`src/rtl/seg7_pkg.sv`:
```
// Shared glyph table, FSM encoding and BCD sizing helpers for the sequential 7-segment formatter.
// Glyph bytes are {g,f,e,d,c,b,a,dp}, active-low.
package seg7_pkg;

  localparam logic [7:0] SEG_DIGIT [0:9] = '{
    8'b1000_0001, 8'b1111_0011, 8'b0100_1001, 8'b0110_0001, 8'b0011_0011,
    8'b0010_0101, 8'b0000_0101, 8'b1111_0001, 8'b0000_0001, 8'b0010_0001
  };
  localparam logic [7:0] SEG_DASH  = 8'b0111_1111;
  localparam logic [7:0] SEG_BLANK = 8'b1111_1111;

  typedef enum logic [1:0] {
    S_IDLE   = 2'd0,
    S_SHIFT  = 2'd1,
    S_ENCODE = 2'd2,
    S_DONE   = 2'd3
  } state_t;

  // ceil(w * log10(2)) in integer arithmetic
  function automatic int bcd_width(input int w);
    return (w * 30103 + 99999) / 100000;
  endfunction

  // Register at least one BCD digit per display digit so capacity checks never index past the top.
  function automatic int bcd_regs(input int w, input int n);
    int b;
    b = bcd_width(w);
    return (b > n) ? b : n;
  endfunction

endpackage

```
`src/rtl/seg7_digit_enc.sv`:
```
// Combinational single-digit encoder: BCD digit plus dp/blank/dash controls to one active-low byte.
module seg7_digit_enc
  import seg7_pkg::*;
(
  input  logic [3:0] bcd,
  input  logic       dp,
  input  logic       blank,
  input  logic       dash,
  output logic [7:0] seg
);

  logic [7:0] base;

  always_comb begin
    base = SEG_BLANK;
    if (dash)
      base = SEG_DASH;
    else if (!blank && bcd <= 4'd9)
      base = SEG_DIGIT[bcd];
    seg = blank ? SEG_BLANK : (base & {7'h7F, ~dp});
  end

endmodule

```
`src/rtl/bin_to_7seg_seq.sv`:
```
// Iterative double-dabble binary-to-7-segment formatter with start/busy/done handshake,
// leading-zero blanking, decimal point, sign digit and overflow dashes.
module bin_to_7seg_seq
  import seg7_pkg::*;
#(
  parameter int WIDTH        = 14,
  parameter int NUM_DIGITS   = 4,
  parameter bit DASH_ON_ZERO = 1'b1
) (
  input  logic                          clk,
  input  logic                          reset,
  input  logic                          start,
  input  logic [WIDTH-1:0]              value,
  input  logic                          negative,
  input  logic [$clog2(NUM_DIGITS+1)-1:0] dp_pos,
  input  logic                          blank_lz,
  output logic                          busy,
  output logic                          done,
  output logic                          overflow,
  output logic [8*NUM_DIGITS-1:0]       seg_out
);

  localparam int DPW   = $clog2(NUM_DIGITS + 1);
  localparam int BCD_N = bcd_regs(WIDTH, NUM_DIGITS);
  localparam int BW    = 4 * BCD_N;
  localparam int CNT_W = (WIDTH > 1) ? $clog2(WIDTH) : 1;

  state_t                  state, next_state;
  logic [WIDTH-1:0]        bin_q;
  logic [BW-1:0]           bcd_q, bcd_adj;
  logic [CNT_W-1:0]        cnt_q;
  logic                    neg_q, blz_q;
  logic [DPW-1:0]          dp_q;
  logic [8*NUM_DIGITS-1:0] seg_q, enc_bytes;
  logic                    ovf_q, ovf, all_dash, upper_zero;
  logic [NUM_DIGITS-1:0]   dig_dp, dig_blank, dig_dash;
  int                      cap, dpk;

  always_ff @(posedge clk) begin
    if (reset) state <= S_IDLE;
    else       state <= next_state;
  end

  always_comb begin
    next_state = state;
    case (state)
      S_IDLE:   if (start) next_state = S_SHIFT;
      S_SHIFT:  if (cnt_q == '0) next_state = S_ENCODE;
      S_ENCODE: next_state = S_DONE;
      S_DONE:   next_state = S_IDLE;
      default:  next_state = S_IDLE;
    endcase
  end

  assign busy     = (state == S_SHIFT) || (state == S_ENCODE);
  assign done     = (state == S_DONE);
  assign overflow = ovf_q;
  assign seg_out  = seg_q;

  // add-3 correction applied before each shift
  always_comb begin
    bcd_adj = bcd_q;
    for (int i = 0; i < BCD_N; i++)
      if (bcd_q[4*i +: 4] >= 4'd5)
        bcd_adj[4*i +: 4] = bcd_q[4*i +: 4] + 4'd3;
  end

  always_ff @(posedge clk) begin
    if (reset) begin
      bin_q <= '0;
      bcd_q <= '0;
      cnt_q <= '0;
      neg_q <= 1'b0;
      blz_q <= 1'b0;
      dp_q  <= '0;
      seg_q <= '1;
      ovf_q <= 1'b0;
    end else begin
      case (state)
        S_IDLE: if (start) begin
          bin_q <= value;
          bcd_q <= '0;
          cnt_q <= CNT_W'(WIDTH - 1);
          neg_q <= negative;
          blz_q <= blank_lz;
          dp_q  <= dp_pos;
        end
        S_SHIFT: begin
          bcd_q <= BW'({bcd_adj, bin_q[WIDTH-1]});
          bin_q <= bin_q << 1;
          cnt_q <= cnt_q - CNT_W'(1);
        end
        S_ENCODE: begin
          seg_q <= enc_bytes;
          ovf_q <= ovf;
        end
        default: ;
      endcase
    end
  end

  // Per-digit controls; the top digit is scanned first so upper_zero tracks "all zero from here up to CAP-1".
  always_comb begin
    cap = neg_q ? NUM_DIGITS - 1 : NUM_DIGITS;
    dpk = int'(dp_q);
    if (dpk > NUM_DIGITS) dpk = 0;
    ovf = 1'b0;
    for (int i = 0; i < BCD_N; i++)
      if (i >= cap && bcd_q[4*i +: 4] != 4'd0) ovf = 1'b1;
    all_dash   = ovf || (DASH_ON_ZERO && bcd_q == '0 && dpk != 0);
    upper_zero = 1'b1;
    dig_dp     = '0;
    dig_blank  = '0;
    dig_dash   = '0;
    for (int d = NUM_DIGITS - 1; d >= 0; d--) begin
      if (d < cap) upper_zero = upper_zero && (bcd_q[4*d +: 4] == 4'd0);
      dig_dash[d]  = all_dash || (d >= cap);
      dig_dp[d]    = !all_dash && (dpk == d + 1);
      dig_blank[d] = !all_dash && (d < cap) && blz_q && (d > 0) && (d >= dpk) && upper_zero;
    end
  end

  for (genvar g = 0; g < NUM_DIGITS; g++) begin : g_enc
    seg7_digit_enc u_enc (
      .bcd   (bcd_q[4*g +: 4]),
      .dp    (dig_dp[g]),
      .blank (dig_blank[g]),
      .dash  (dig_dash[g]),
      .seg   (enc_bytes[8*g +: 8])
    );
  end

endmodule
```
`config.mk`:
```
export PLATFORM = asap7
export DESIGN_NAME = bin_to_7seg_seq
export DESIGN_NICKNAME = d
export VERILOG_FILES = /design/src/rtl/seg7_pkg.sv /design/src/rtl/seg7_digit_enc.sv /design/src/rtl/bin_to_7seg_seq.sv
export SDC_FILE = /design/constraint.sdc
export NUM_CORES = 1
export LEC_CHECK = 0
export BUFFER_PORTS_ARGS = -buffer_cell BUFx4_ASAP7_75t_R
export CAP_MARGIN = 20
export CORE_ASPECT_RATIO = 0.9
export CORE_MARGIN = 1
export CORE_UTILIZATION = 60
export CORNER = BC
export CTS_CLUSTER_DIAMETER = 50
export DETAILED_ROUTE_END_ITERATION = 8
export PLACE_DENSITY = 0.82
export SLEW_MARGIN = 20
export SYNTH_ARGS = -nofsm -noshare
export SYNTH_HDL_FRONTEND = slang
export SYNTH_HIERARCHICAL = 1
export SYNTH_MINIMUM_KEEP_SIZE = 0
export SYNTH_SLANG_ARGS = --single-unit
```
`constraint.sdc`:
```
# times in ps, capacitances in fF
create_clock -name clk -period 310 [get_ports clk]
set_input_delay 46.5 -clock clk [delete_from_list [all_inputs] [get_ports clk]]
set_output_delay 46.5 -clock clk [all_outputs]
set_load 3 [all_outputs]
```
== After elaboration in Yosys (flattened, before gate mapping) ==
Memory sizes are Yosys's and may differ from the RTL's.
Cells that the tools add are included.

* Word-level logic and storage cells: 161
* Memories kept: 4
* Bits in read-only memories: 512
* Bits of input ports: 22
* Bits in registers: 78

{| class="wikitable"
|+ Memory list
! name !! depth !! width !! read ports !! clocked after Yosys merged registers in !! write ports !! RTL line !! source
|-
| (name not given) || 16 || 8 || 1 || 0 || 0 || seg7_digit_enc.sv:19 || <nowiki>base = SEG_DIGIT[bcd];</nowiki>
|-
| (name not given) || 16 || 8 || 1 || 0 || 0 || seg7_digit_enc.sv:19 ||
|-
| (name not given) || 16 || 8 || 1 || 0 || 0 || seg7_digit_enc.sv:19 ||
|-
| (name not given) || 16 || 8 || 1 || 0 || 0 || seg7_digit_enc.sv:19 ||
|}

* Bitwise logic cells: 12
* $add $sub $neg: 6
* Reductions and logical operators: 53
* $lt $le $gt $ge: 25
* Eq/ne operators: 9
* Multiplexer cells: 43

{| class="wikitable"
|+ Operators with widths
! operator !! count
|-
| 2-to-1 mux 8 bit || 19
|-
| == test 32 x 3 -> 1 bit (second input constant) || 2
|-
| greater-or-equal comparator 3 x 32 -> 1 bit (first input constant) || 2
|-
| one-hot mux 20 bit (2 select lines) || 1
|-
| bitwise AND 8 bit || 4
|-
| == test 32 x 2 -> 1 bit (second input constant) || 1
|-
| == test 32 x 4 -> 1 bit (second input constant) || 1
|-
| greater-or-equal comparator 2 x 32 -> 1 bit (first input constant) || 1
|-
| nonzero test 32 bit || 1
|-
| one-hot mux 14 bit (2 select lines) || 1
|-
| logical AND 1 bit || 27
|-
| greater-or-equal comparator 4 x 3 -> 1 bit (second input constant) || 5
|-
| greater-or-equal comparator 5 bit (second input constant) || 4
|-
| zero test 20 bit || 1
|-
| 2-to-1 mux 20 bit || 1
|-
| 2-to-1 mux 4 bit || 5
|-
| inverter 4 -> 5 bit || 4
|-
| nonzero test 4 bit || 5
|-
| adder 4 x 2 -> 4 bit (second input constant) || 4
|-
| <= comparator 4 bit (second input constant) || 4
|-
| zero test 4 bit || 4
|-
| 2-to-1 mux 14 bit || 1
|-
| 2-to-1 mux 3 bit || 3
|-
| 2-to-1 mux 1 bit || 8
|-
| other kinds (20) || 39
|}

== Logic depth before layout (Yosys ltp) ==
Gate-level depths: netlist of run 1.

* Word-level depth: 20
* Gate-level depth with buffers: 10

== Modules after synthesis ==
The synthesis of run 1 kept the hierarchy.

{| class="wikitable"
|+ By module, submodules not included
! module !! instances !! area an instance (µm²) !! cells an instance
|-
| bin_to_7seg_seq || 1 || 59.034 || 505
|-
| seg7_digit_enc at g_enc[0].u_enc ... || 2 || 3.689 || 36
|-
| seg7_digit_enc at g_enc[1].u_enc ... || 2 || 2.974 || 34
|}

== Worst setup path before layout of run 1 ==
Ideal clock, no wire load.

* Path type: register to register
* Start point: register bcd_q[14]
* End point: register seg_q[28] (netlist: seg_out[28])
* Path slack: 76.3 ps
* Setup time: 7.7 ps
* Arrival: 226.0 ps
* Buffers on the path: 1
* Required time: 302.3 ps
* Stages on the path, launching flop included: 11
* Cell sequence: DFFHQNx1 BUFx6f AND4x2 AND4x2 NAND2x1 AND3x1 OR2x2 AO21x1 AO221x1 OR3x1 AO21x1

* Cells in the longest elaborated chain, start to end: 16
* Elaborated cells between the ends (all ways): 26
* Classes of those cells: order compare: 1; mux: 8; bitwise: 2; reduce/logical: 14; memory: 1

{| class="wikitable"
|+ Ends and longest elaborated chain
! what !! RTL line !! source
|-
| from (decl) || bin_to_7seg_seq.sv:30 || <nowiki>logic [BW-1:0] bcd_q, bcd_adj;</nowiki>
|-
| from (signal assigned) || bin_to_7seg_seq.sv:89 || <nowiki>bcd_q <= BW'({bcd_adj, bin_q[WIDTH-1]});</nowiki>
|-
| nonzero test 4 bit || bin_to_7seg_seq.sv:109 || <nowiki>if (i >= cap && bcd_q[4*i +: 4] != 4'd0) ovf = 1'b1;</nowiki>
|-
| logical AND 1 bit || bin_to_7seg_seq.sv:109 ||
|-
| 2-to-1 mux 1 bit (2 in series) || bin_to_7seg_seq.sv:109 ||
|-
| logical OR 1 bit || bin_to_7seg_seq.sv:110 || <nowiki>all_dash = ovf || (DASH_ON_ZERO && bcd_q == '0 && dpk != 0);</nowiki>
|-
| zero test 1 bit || n/a ||
|-
| logical AND 1 bit (3 in series) || bin_to_7seg_seq.sv:119 || <nowiki>dig_blank[d] = !all_dash && (d < cap) && blz_q && (d > 0) && (d >= dpk) && upper_zero;</nowiki>
|-
| logical AND 1 bit * || bin_to_7seg_seq.sv:119 ||
|-
| net dig_blank[3] || bin_to_7seg_seq.sv:36 || <nowiki>logic [NUM_DIGITS-1:0] dig_dp, dig_blank, dig_dash;</nowiki>
|-
| zero test 1 bit || seg7_digit_enc.sv:18 || <nowiki>else if (!blank && bcd <= 4'd9)</nowiki>
|-
| logical AND 1 bit || seg7_digit_enc.sv:18 ||
|-
| 2-to-1 mux 8 bit || seg7_digit_enc.sv:18 ||
|-
| 2-to-1 mux 8 bit || seg7_digit_enc.sv:16 || <nowiki>if (dash)</nowiki>
|-
| bitwise AND 8 bit || seg7_digit_enc.sv:20 || <nowiki>seg = blank ? SEG_BLANK : (base & {7'h7F, ~dp});</nowiki>
|-
| 2-to-1 mux 8 bit * || seg7_digit_enc.sv:20 ||
|-
| net enc_bytes[28] || bin_to_7seg_seq.sv:34 || <nowiki>logic [8*NUM_DIGITS-1:0] seg_q, enc_bytes;</nowiki>
|-
| to (signal assigned) || bin_to_7seg_seq.sv:94 || <nowiki>seg_q <= enc_bytes;</nowiki>
|-
| to (decl) || bin_to_7seg_seq.sv:34 ||
|}

Mark *: on every way through the listed nets, which the timed path passes. The rest lies on a longest branch. The select of a mux whose other input is x is not followed.
A chain may end at the register's enable or synchronous reset.

== Worst setup path after layout of run 1 ==
* Start point: register state[1]
* End point: output busy

* Cells in the longest elaborated chain, start to end: 2
* Elaborated cells between the ends (all ways): 3
* Classes of those cells: eq/ne: 2; reduce/logical: 1

{| class="wikitable"
|+ Ends and longest elaborated chain
! what !! RTL line !! source
|-
| from (decl) || bin_to_7seg_seq.sv:28 || <nowiki>state_t state, next_state;</nowiki>
|-
| from (signal assigned) || bin_to_7seg_seq.sv:41 || <nowiki>else state <= next_state;</nowiki>
|-
| == test 2 x 1 -> 1 bit or == test 2 bit (tied branches) || bin_to_7seg_seq.sv:55 || <nowiki>assign busy = (state == S_SHIFT) || (state == S_ENCODE);</nowiki>
|-
| logical OR 1 bit * || bin_to_7seg_seq.sv:55 ||
|-
| to (decl) || bin_to_7seg_seq.sv:17 || <nowiki>output logic busy,</nowiki>
|}

Mark *: on every way between the ends. The rest lies on a longest branch, timed or not.

==> impl_metrics.tcl, run 1 <==
set metrics [dict create \
    outcome "completed" \
    die_width_um 13.58 \
    post_drt_via_cell_ratio 7.273 \
    start_kind "flop" \
    ctsRootBufferMaster "BUFx4" \
    ir_drop_v 0.004069 \
    synth-main-ff-cell "DFFHQNx1" \
    clock_skew_ps 2.678 \
    vias 5433 \
    num_antenna_cells 0 \
    setup_viol 0 \
    rsz0062_at_grt "false" \
    place_congestion 0.5664 \
    fin_crit_ps 253.1 \
    cts_setup_buffers 0 \
    ctsHoldBuffers 0 \
    placed_cells 732 \
    required_ps 264 \
    ios 57 \
    holdCritPathClass "in2reg" \
    cts_buffers 9 \
    rows 38 \
    dieHeight_um 12.42 \
    p_per_area_mw_per_mm2 13570 \
    drt-total-wl_um 1370 \
    core_sq_um 118.0 \
    nets 689 \
    total_power_mw 1.054 \
    dp_hpwl_um 943.3 \
    clk_latency_ps 48 \
    grt_max_degree 62 \
    maxCapViolations 0 \
    dp_slack_ps 61.87 \
    fin_ws_ps 56.88 \
    tns_ps 0 \
    ant_nets 0 \
    cts.sinks 78 \
    worst-path-max-fanout 61 \
    netlist.area_leader.share 0.3143 \
    cts_tree "built" \
    grt_pass1_wl_um 2208 \
    first_pass_iters 3 \
    fmax_mhz 3951 \
    globalRouteOverflowTotal 0 \
    worstSetupPathType "reg2out" \
    post-route-period-util 0.8165 \
    hold_ws_ps 21.91 \
    drive_above_1_share 0.2697 \
    clk_pin_slew_ps 18 \
    avgRoutedWirePerCell_um 1.834 \
    hold_depth 2 \
    synth_seq_cells 78 \
    drt_iter0_drc 105 \
    drc_errors 0 \
    portBuffers 56 \
    slew_headroom 0.5391 \
    clockBufferDepth 2 \
    syn_area_sq_um 72.36 \
    synth_cell_types 33 \
    drv_slew 0 \
    cts_resized 0 \
    crit_arrival_ps 207 \
    final_cells 747 \
    synthArstFlopShare 0 \
    avgSynthCellArea_sq_um 0.1122 \
    h-tree-depth 3 \
    p_leak_nw 55.65 \
    worst_pin_slew_ps 147.5 \
    crit_path_end_kind "primary output" \
    synth_warnings 36 \
    synth_common_cells "139 x AO21x1, 89 x INVx1, 78 x DFFHQNx1" \
    design.die.area_sq_um 168.6 \
    synth_most_common_cell "AO21x1" \
    grt.total_usage 0.1011 \
    reg2reg_depth 9 \
    ys_seq_area_frac 0.3143 \
    initial_core_util 0.6132 \
    synthCells 645 \
    yosys.area.top_type "DFFHQNx1" \
    synthTopCellsByArea "DFFHQNx1 31%, AO21x1 17%, OR3x1 5.8%" \
    grt_pass1_vias 4912 \
    syn_to_final_growth_pct 7.313 \
    hold_viol 0 \
]
[critical path: stages, from the launching register on]
cell	delay (ps)
DFFHQNx1	44
BUFx3	42
NAND2x1	31
NAND2x1	12
BUFx4	23
[per-stage QoR]
step | utilization | instance area, sq um
CTS | 0.6580 | 77.65
floorplan | - | 72.40
global placement | 0.6448 | 76.09
detailed placement | 0.6448 | 76.09
global route | 0.6580 | 77.65
finish | 0.6580 | 77.65
[where the power goes]
part	switching (mW)	leakage (nW)	internal (mW)
logic	0.192	43.0	0.169
registers	0.0218	11.5	0.431
clock network	0.133	1.19	0.108
total	0.347	55.7	0.707
[registers in the layout, summed over array words and instances (netlist names)]
signal,flops
cnt_q,4
neg_q,1
seg_out,32
state,2
blz_q,1
overflow,1
bin_q,14
dp_q,3
bcd_q,20
[placed cells by master (no fill, tap or decap), drive strengths merged]
cell / instances
AO32: 8
OR3: 48
NOR3: 2
OA211: 24
XNOR2: 5
TIELO: 2
AOI21: 13
DFFHQN: 78
AO221: 4
OR4: 4
OAI21: 13
AND3: 20
AND4: 17
OAI22: 1
OA21: 14
AND2: 20
BUF: 74
AOI211: 2
OA22: 3
AO21: 141
NAND2: 47
INV: 99
OR2: 20
NOR2: 12
[layer usage]
metal,wire length [um],up-vias,track usage
M1,-,2217,-
M2,507,2868,0.2182
M3,683,309,0.2086
M4,151,39,0.04132
M5,28,0,0.02475
M6,0,0,0
M7,0,-,0
[final timing paths]
check             from         end  slack, ps
min           blank_lz       blz_q         22
min reg2reg  bin_q[13]    bcd_q[0]         52
max           state[1]        busy         57
max reg2reg  bcd_q[14]  seg_out[4]         62
[area by class of cell]
cell class | count | area [sq um]
Tie cell | 2 | 0.08748
Inverter | 96 | 4.403
Sequential cell | 78 | 22.74
Clock buffer | 12 | 1.341
Multi-Input combinational cell | 418 | 40.40
Clock inverter | 3 | 0.2187
Fill cell | 614 | 40.36
Tap cell | 76 | 2.216
Timing Repair Buffer | 62 | 6.240
[cell families (layout without fill, tap and decap cells)]
| group | Yosys count | count (layout) | share of synthesized area |
|---|---|---|---|
| AO/OA/AOI/OAI | 223 | 223 | 0.3051 |
| XOR/XNOR | 5 | 5 | 0.01108 |
| buffers and inverters | 148 | 173 | 0.1267 |
| flip-flops | 78 | 78 | 0.3143 |
| other | 1 | 2 | 0.0006045 |
| AND/OR/NAND/NOR | 190 | 190 | 0.2422 |
Note: power is estimated with default switching activity, not from simulation.
==> run 2, diff against run 1 <==
--- a/config.mk
+++ b/config.mk
@@ -9,11 +9,11 @@
 export CAP_MARGIN = 20
 export CORE_ASPECT_RATIO = 0.9
 export CORE_MARGIN = 1
-export CORE_UTILIZATION = 60
+export CORE_UTILIZATION = 54
 export CORNER = BC
 export CTS_CLUSTER_DIAMETER = 50
 export DETAILED_ROUTE_END_ITERATION = 8
-export PLACE_DENSITY = 0.82
+export PLACE_DENSITY = 0.79
 export SLEW_MARGIN = 20
 export SYNTH_ARGS = -nofsm -noshare
 export SYNTH_HDL_FRONTEND = slang
==> constraint.sdc (replaced) <==
# times in ps, capacitances in fF
create_clock -name clk -period 225 [get_ports clk]
set_input_delay 33.75 -clock clk [delete_from_list [all_inputs] [get_ports clk]]
set_output_delay 33.75 -clock clk [all_outputs]
set_load 3 [all_outputs]
==> impl_metrics.tcl, run 2 (synthesis results as in run 1) <==
set metrics [dict create \
    clockBufferDepth 2 \
    first_pass_iters 3 \
    drv_slew 0 \
    drive_above_1_share 0.3255 \
    clk_pin_slew_ps 17 \
    design.die.area_sq_um 184.4 \
    dp_hpwl_um 1067 \
    setup_viol 0 \
    place_congestion 0.5889 \
    holdCritPathClass "in2reg" \
    crit_path_end_kind "flop" \
    avgRoutedWirePerCell_um 1.855 \
    hold_viol 0 \
    rsz0062_at_grt "true" \
    final_cells 802 \
    nets 741 \
    worst_pin_slew_ps 108.2 \
    rr_endpoint "seg_out[28]" \
    grt_pass1_wl_um 2437 \
    start_kind "flop" \
    hold_ws_ps 9.666 \
    hp-start "blank_lz" \
    placed_cells 781 \
    vias 5732 \
    outcome "completed" \
    drt-total-wl_um 1488 \
    slew_headroom 0.6618 \
    die_width_um 14.20 \
    num_antenna_cells 0 \
    cts_tree "built" \
    ctsHoldBuffers 0 \
    clk_latency_ps 49 \
    cts.sinks 78 \
    p_per_area_mw_per_mm2 19200 \
    globalRouteOverflowTotal 0 \
    m3WireLength_um 764 \
    fin_crit_ps 221.9 \
    initial_core_util 0.5514 \
    worstSetupPathType "reg2reg" \
    worst-path-max-fanout 4 \
    tns_ps 0 \
    fmax_mhz 4506 \
    grt_pass1_vias 5316 \
    grt.total_usage 0.1015 \
    ios 57 \
    total_power_mw 1.595 \
    utilization 0.6329 \
    p_leak_nw 62.70 \
    final_cell_mix "139 x AO21x1, 89 x INVx1, 77 x DFFHQNx1, 65 x BUFx4, 56 x BUFx3" \
    portBuffers 56 \
    ant_nets 0 \
    ir_drop_v 0.007376 \
    layout_commonest_cell "AO21x1" \
    hold_depth 2 \
    reg2reg_depth 9 \
    post_drt_via_cell_ratio 7.147 \
    core_sq_um 131.2 \
    cts_buffers 9 \
    largest_reg_flops 32 \
    holdPathEnd "blz_q" \
    grt_max_degree 45 \
    r2r-start "bcd_q[13]" \
    drt-m2-wl_um 551 \
    crit_arrival_ps 269 \
    m4_length_um 136 \
    dieHeight_um 12.98 \
    clock_skew_ps 3.285 \
    ctsRootBufferMaster "BUFx4" \
    syn_to_final_growth_pct 14.77 \
    drc_errors 0 \
    h-tree-depth 3 \
    maxCapViolations 0 \
    required_ps 272 \
    rows 40 \
    post-route-period-util 0.9862 \
    rrSetupSlack_ps 3 \
    drt_iter0_drc 155 \
]
## run 2: cell types whose count changed in the layout (fill, tap and decap cells not counted), sizes merged
cell	before	now
BUF	74	127
INV	99	97
## run 2: per-layer routing
layer  part of all wire  track usage
M7                    0            0
M3                 0.51       0.2157
M4                0.091      0.03049
M2                 0.37       0.2248
M6                    0            0
M5                0.024      0.02153
## run 2: layout make-up
cell class / count / area, sq um
tie cells: 2 / 0.08748
flip-flops and latches: 78 / 22.76
multi-input cells: 418 / 40.52
inverters: 96 / 4.403
clock inverters: 1 / 0.07290
fillers: 688 / 48.17
clock buffers: 13 / 2.027
well taps: 80 / 2.333
repair buffers: 114 / 10.85
## run 2: how the worst max path moves through the flow
stage | from | to | slack, ps | depth (start not counted)
global route | bcd_q[13] | seg_out[28] | -4 | 9
CTS | bcd_q[13] | seg_out[28] | 0.8 | 9
detailed placement | bcd_q[17] | seg_out[4] | -10 | 9
global placement | bcd_q[17] | seg_out[4] | -5 | 9
floorplan | bcd_q[14] | seg_out[28] | -8 | 10
finish | bcd_q[13] | seg_out[28] | 3 | 9
## run 2: what timing repair did
item / in CTS / in global routing
setup endpoints to repair: 8 / 6
endpoints found under the hold margin: 0 / 0
resized for setup: 3 / 5
cloned: 0 / 0
setup buffers: 2 / 5
pin swaps: 0 / 5
## run 2: per-stage QoR
stage | instance area [sq um] | setup WS (ps)
global route | 83.05 | -4.054
finish | 83.05 | 3.097
CTS | 82.51 | 0.8304
detailed placement | 80.15 | -9.909
floorplan | 72.40 | -8.351
global placement | 80.15 | -5.119
## run 2: critical path, cell delays in order, from the launching register on
cell	delay [ps]
DFFHQNx1	42
AND4x2	31
AND4x2	31
NAND2x2	8
AND3x1	13
OR2x2	20
AO21x1	18
AO221x1	22
OR3x1	19
AO21x1	15
## run 2: report_power, final
part | switching [mW] | internal [mW] | leakage, nW
registers | 0.0273 | 0.594 | 11.5
clock network | 0.185 | 0.237 | 1.82
logic | 0.280 | 0.272 | 49.3
total | 0.492 | 1.10 | 62.7
==> run 3, diff against run 2 <==
--- a/config.mk
+++ b/config.mk
@@ -13,6 +13,8 @@
 export CORNER = BC
 export CTS_CLUSTER_DIAMETER = 50
 export DETAILED_ROUTE_END_ITERATION = 8
+export GPL_ROUTABILITY_DRIVEN = 0
+export MAX_ROUTING_LAYER = M5
 export PLACE_DENSITY = 0.79
 export SLEW_MARGIN = 20
 export SYNTH_ARGS = -nofsm -noshare
==> impl_metrics.tcl, run 3 (synthesis results as in run 1) <==
set metrics [dict create \
    final_cell_mix "139 x AO21x1, 89 x INVx1, 78 x DFFHQNx1, 65 x BUFx4, 58 x BUFx3" \
    ant_nets 0 \
    setup_viol 0 \
    cts_tree "built" \
    post-route-period-util 0.9865 \
    layout_commonest_cell "AO21x1" \
    slowest_delay_ps 42 \
    clk_latency_ps 49 \
    dieHeight_um 12.98 \
    post_drt_via_cell_ratio 7.205 \
    clk_pin_slew_ps 17 \
    num_antenna_cells 0 \
    crit_chain "AND4x2 > AND4x2 > NAND2x2 > AND3x1 > OR2x2 > AO21x1 > AO221x1 > OR3x1 > AO21x1" \
    syn_to_final_growth_pct 14.69 \
    hold_viol 0 \
    required_ps 272 \
    worst_path_max_delay_cell "DFFHQNx1" \
    ctsHoldBuffers 0 \
    drc_errors 0 \
    start_kind "flop" \
    multi_input_area_sq_um 40.52 \
    clockBufferDepth 2 \
    total_power_mw 1.561 \
    p_leak_nw 62.78 \
    drt-total-wl_um 1484 \
    dp_slack_ps -8.272 \
    final_cell_area_sq_um 82.99 \
    hold_ws_ps 9.761 \
    worst-path-buf-inv 0 \
    maxCapViolations 0 \
    vias 5793 \
    placed_area_sq_um 80.15 \
    design.die.area_sq_um 184.4 \
    ctsRootBufferMaster "BUFx4" \
    worst_pin_slew_ps 106.1 \
    grt_max_degree 45 \
    largest_reg_flops 32 \
    dp_hpwl_um 1066 \
    rrSetupSlack_ps 3 \
    fin_ws_ps 3.047 \
    holdCritPathClass "in2reg" \
    h-tree-depth 3 \
    seq_area_sq_um 22.74 \
    grt_pass1_vias 5363 \
    drive_above_1_share 0.3260 \
    die_width_um 14.20 \
    grt.total_usage 0.1322 \
    fillers 723 \
    rsz0062_at_grt "true" \
    drv_slew 0 \
    outcome "completed" \
    globalRouteOverflowTotal 0 \
    fin_crit_ps 222.0 \
    portBuffers 56 \
    first_pass_iters 3 \
    ios 57 \
    p_per_area_mw_per_mm2 18810 \
    drt_iter0_drc 141 \
    rows 40 \
    nets 743 \
    crit_path_end_kind "flop" \
    worstSetupPathType "reg2reg" \
    critPathTopFamily "simple AND/OR/NAND/NOR gates" \
    slew_headroom 0.6685 \
    grt_pass1_wl_um 2425 \
    avgRoutedWirePerCell_um 1.846 \
    cts_buffers 9 \
    crit_arrival_ps 269 \
    ir_drop_v 0.006997 \
    initial_core_util 0.5514 \
    cts.sinks 78 \
    worst-path-max-fanout 4 \
    clock_skew_ps 3.112 \
    core_sq_um 131.2 \
    fmax_mhz 4505 \
]
## run 3: final timing paths
kind,start,end,cells after the start
worst max-delay path,bcd_q[14],seg_out[28],9
worst min register to register,bin_q[13],bcd_q[0],2
worst max register to register,bcd_q[14],seg_out[28],9
worst min-delay path,blank_lz,blz_q,2
## run 3: cell type report
cell class / count / share of cell area
Multi-Input combinational cell: 418 / 0.4882
Sequential cell: 78 / 0.2741
Timing Repair Buffer: 116 / 0.1332
Inverter: 96 / 0.05306
Tap cell: 80 / 0.02811
Clock buffer: 12 / 0.02056
Clock inverter: 2 / 0.001757
Tie cell: 2 / 0.001054
## run 3: report_power, final
part	internal [mW]	switching, mW	total [mW]	leakage, nW
Combinational	0.274	0.280	0.554	49.7
Clock	0.199	0.186	0.386	1.55
Sequential	0.594	0.0274	0.621	11.5
Total	1.07	0.494	1.56	62.8
## run 3: per-layer routing
metal / global-route usage / part of all wire / vias up / wire length, um
M7: - / 0 / - / 0
M6: - / 0 / 0 / 0
M5: 0.03091 / 0.033 / 0 / 49
M4: 0.02786 / 0.088 / 52 / 130
M3: 0.2093 / 0.51 / 349 / 751
M2: 0.2253 / 0.37 / 3068 / 552
M1: - / - / 2324 / -
## run 3: repair_timing
action                     4_1_cts  5_1_grt
gates resized for setup          3        5
pin swaps                        1        5
setup buffers                    3        6
setup endpoints to repair        5        6
## run 3: metrics by stage
stage | cells | setup TNS, ps | utilization
floorplan | 646 | -21.28 | -
global placement | 781 | -8.271 | 0.6108
detailed placement | 781 | -28.49 | 0.6108
CTS | 798 | 0 | 0.6276
global route | 804 | -4.348 | 0.6324
finish | 804 | 0 | 0.6324
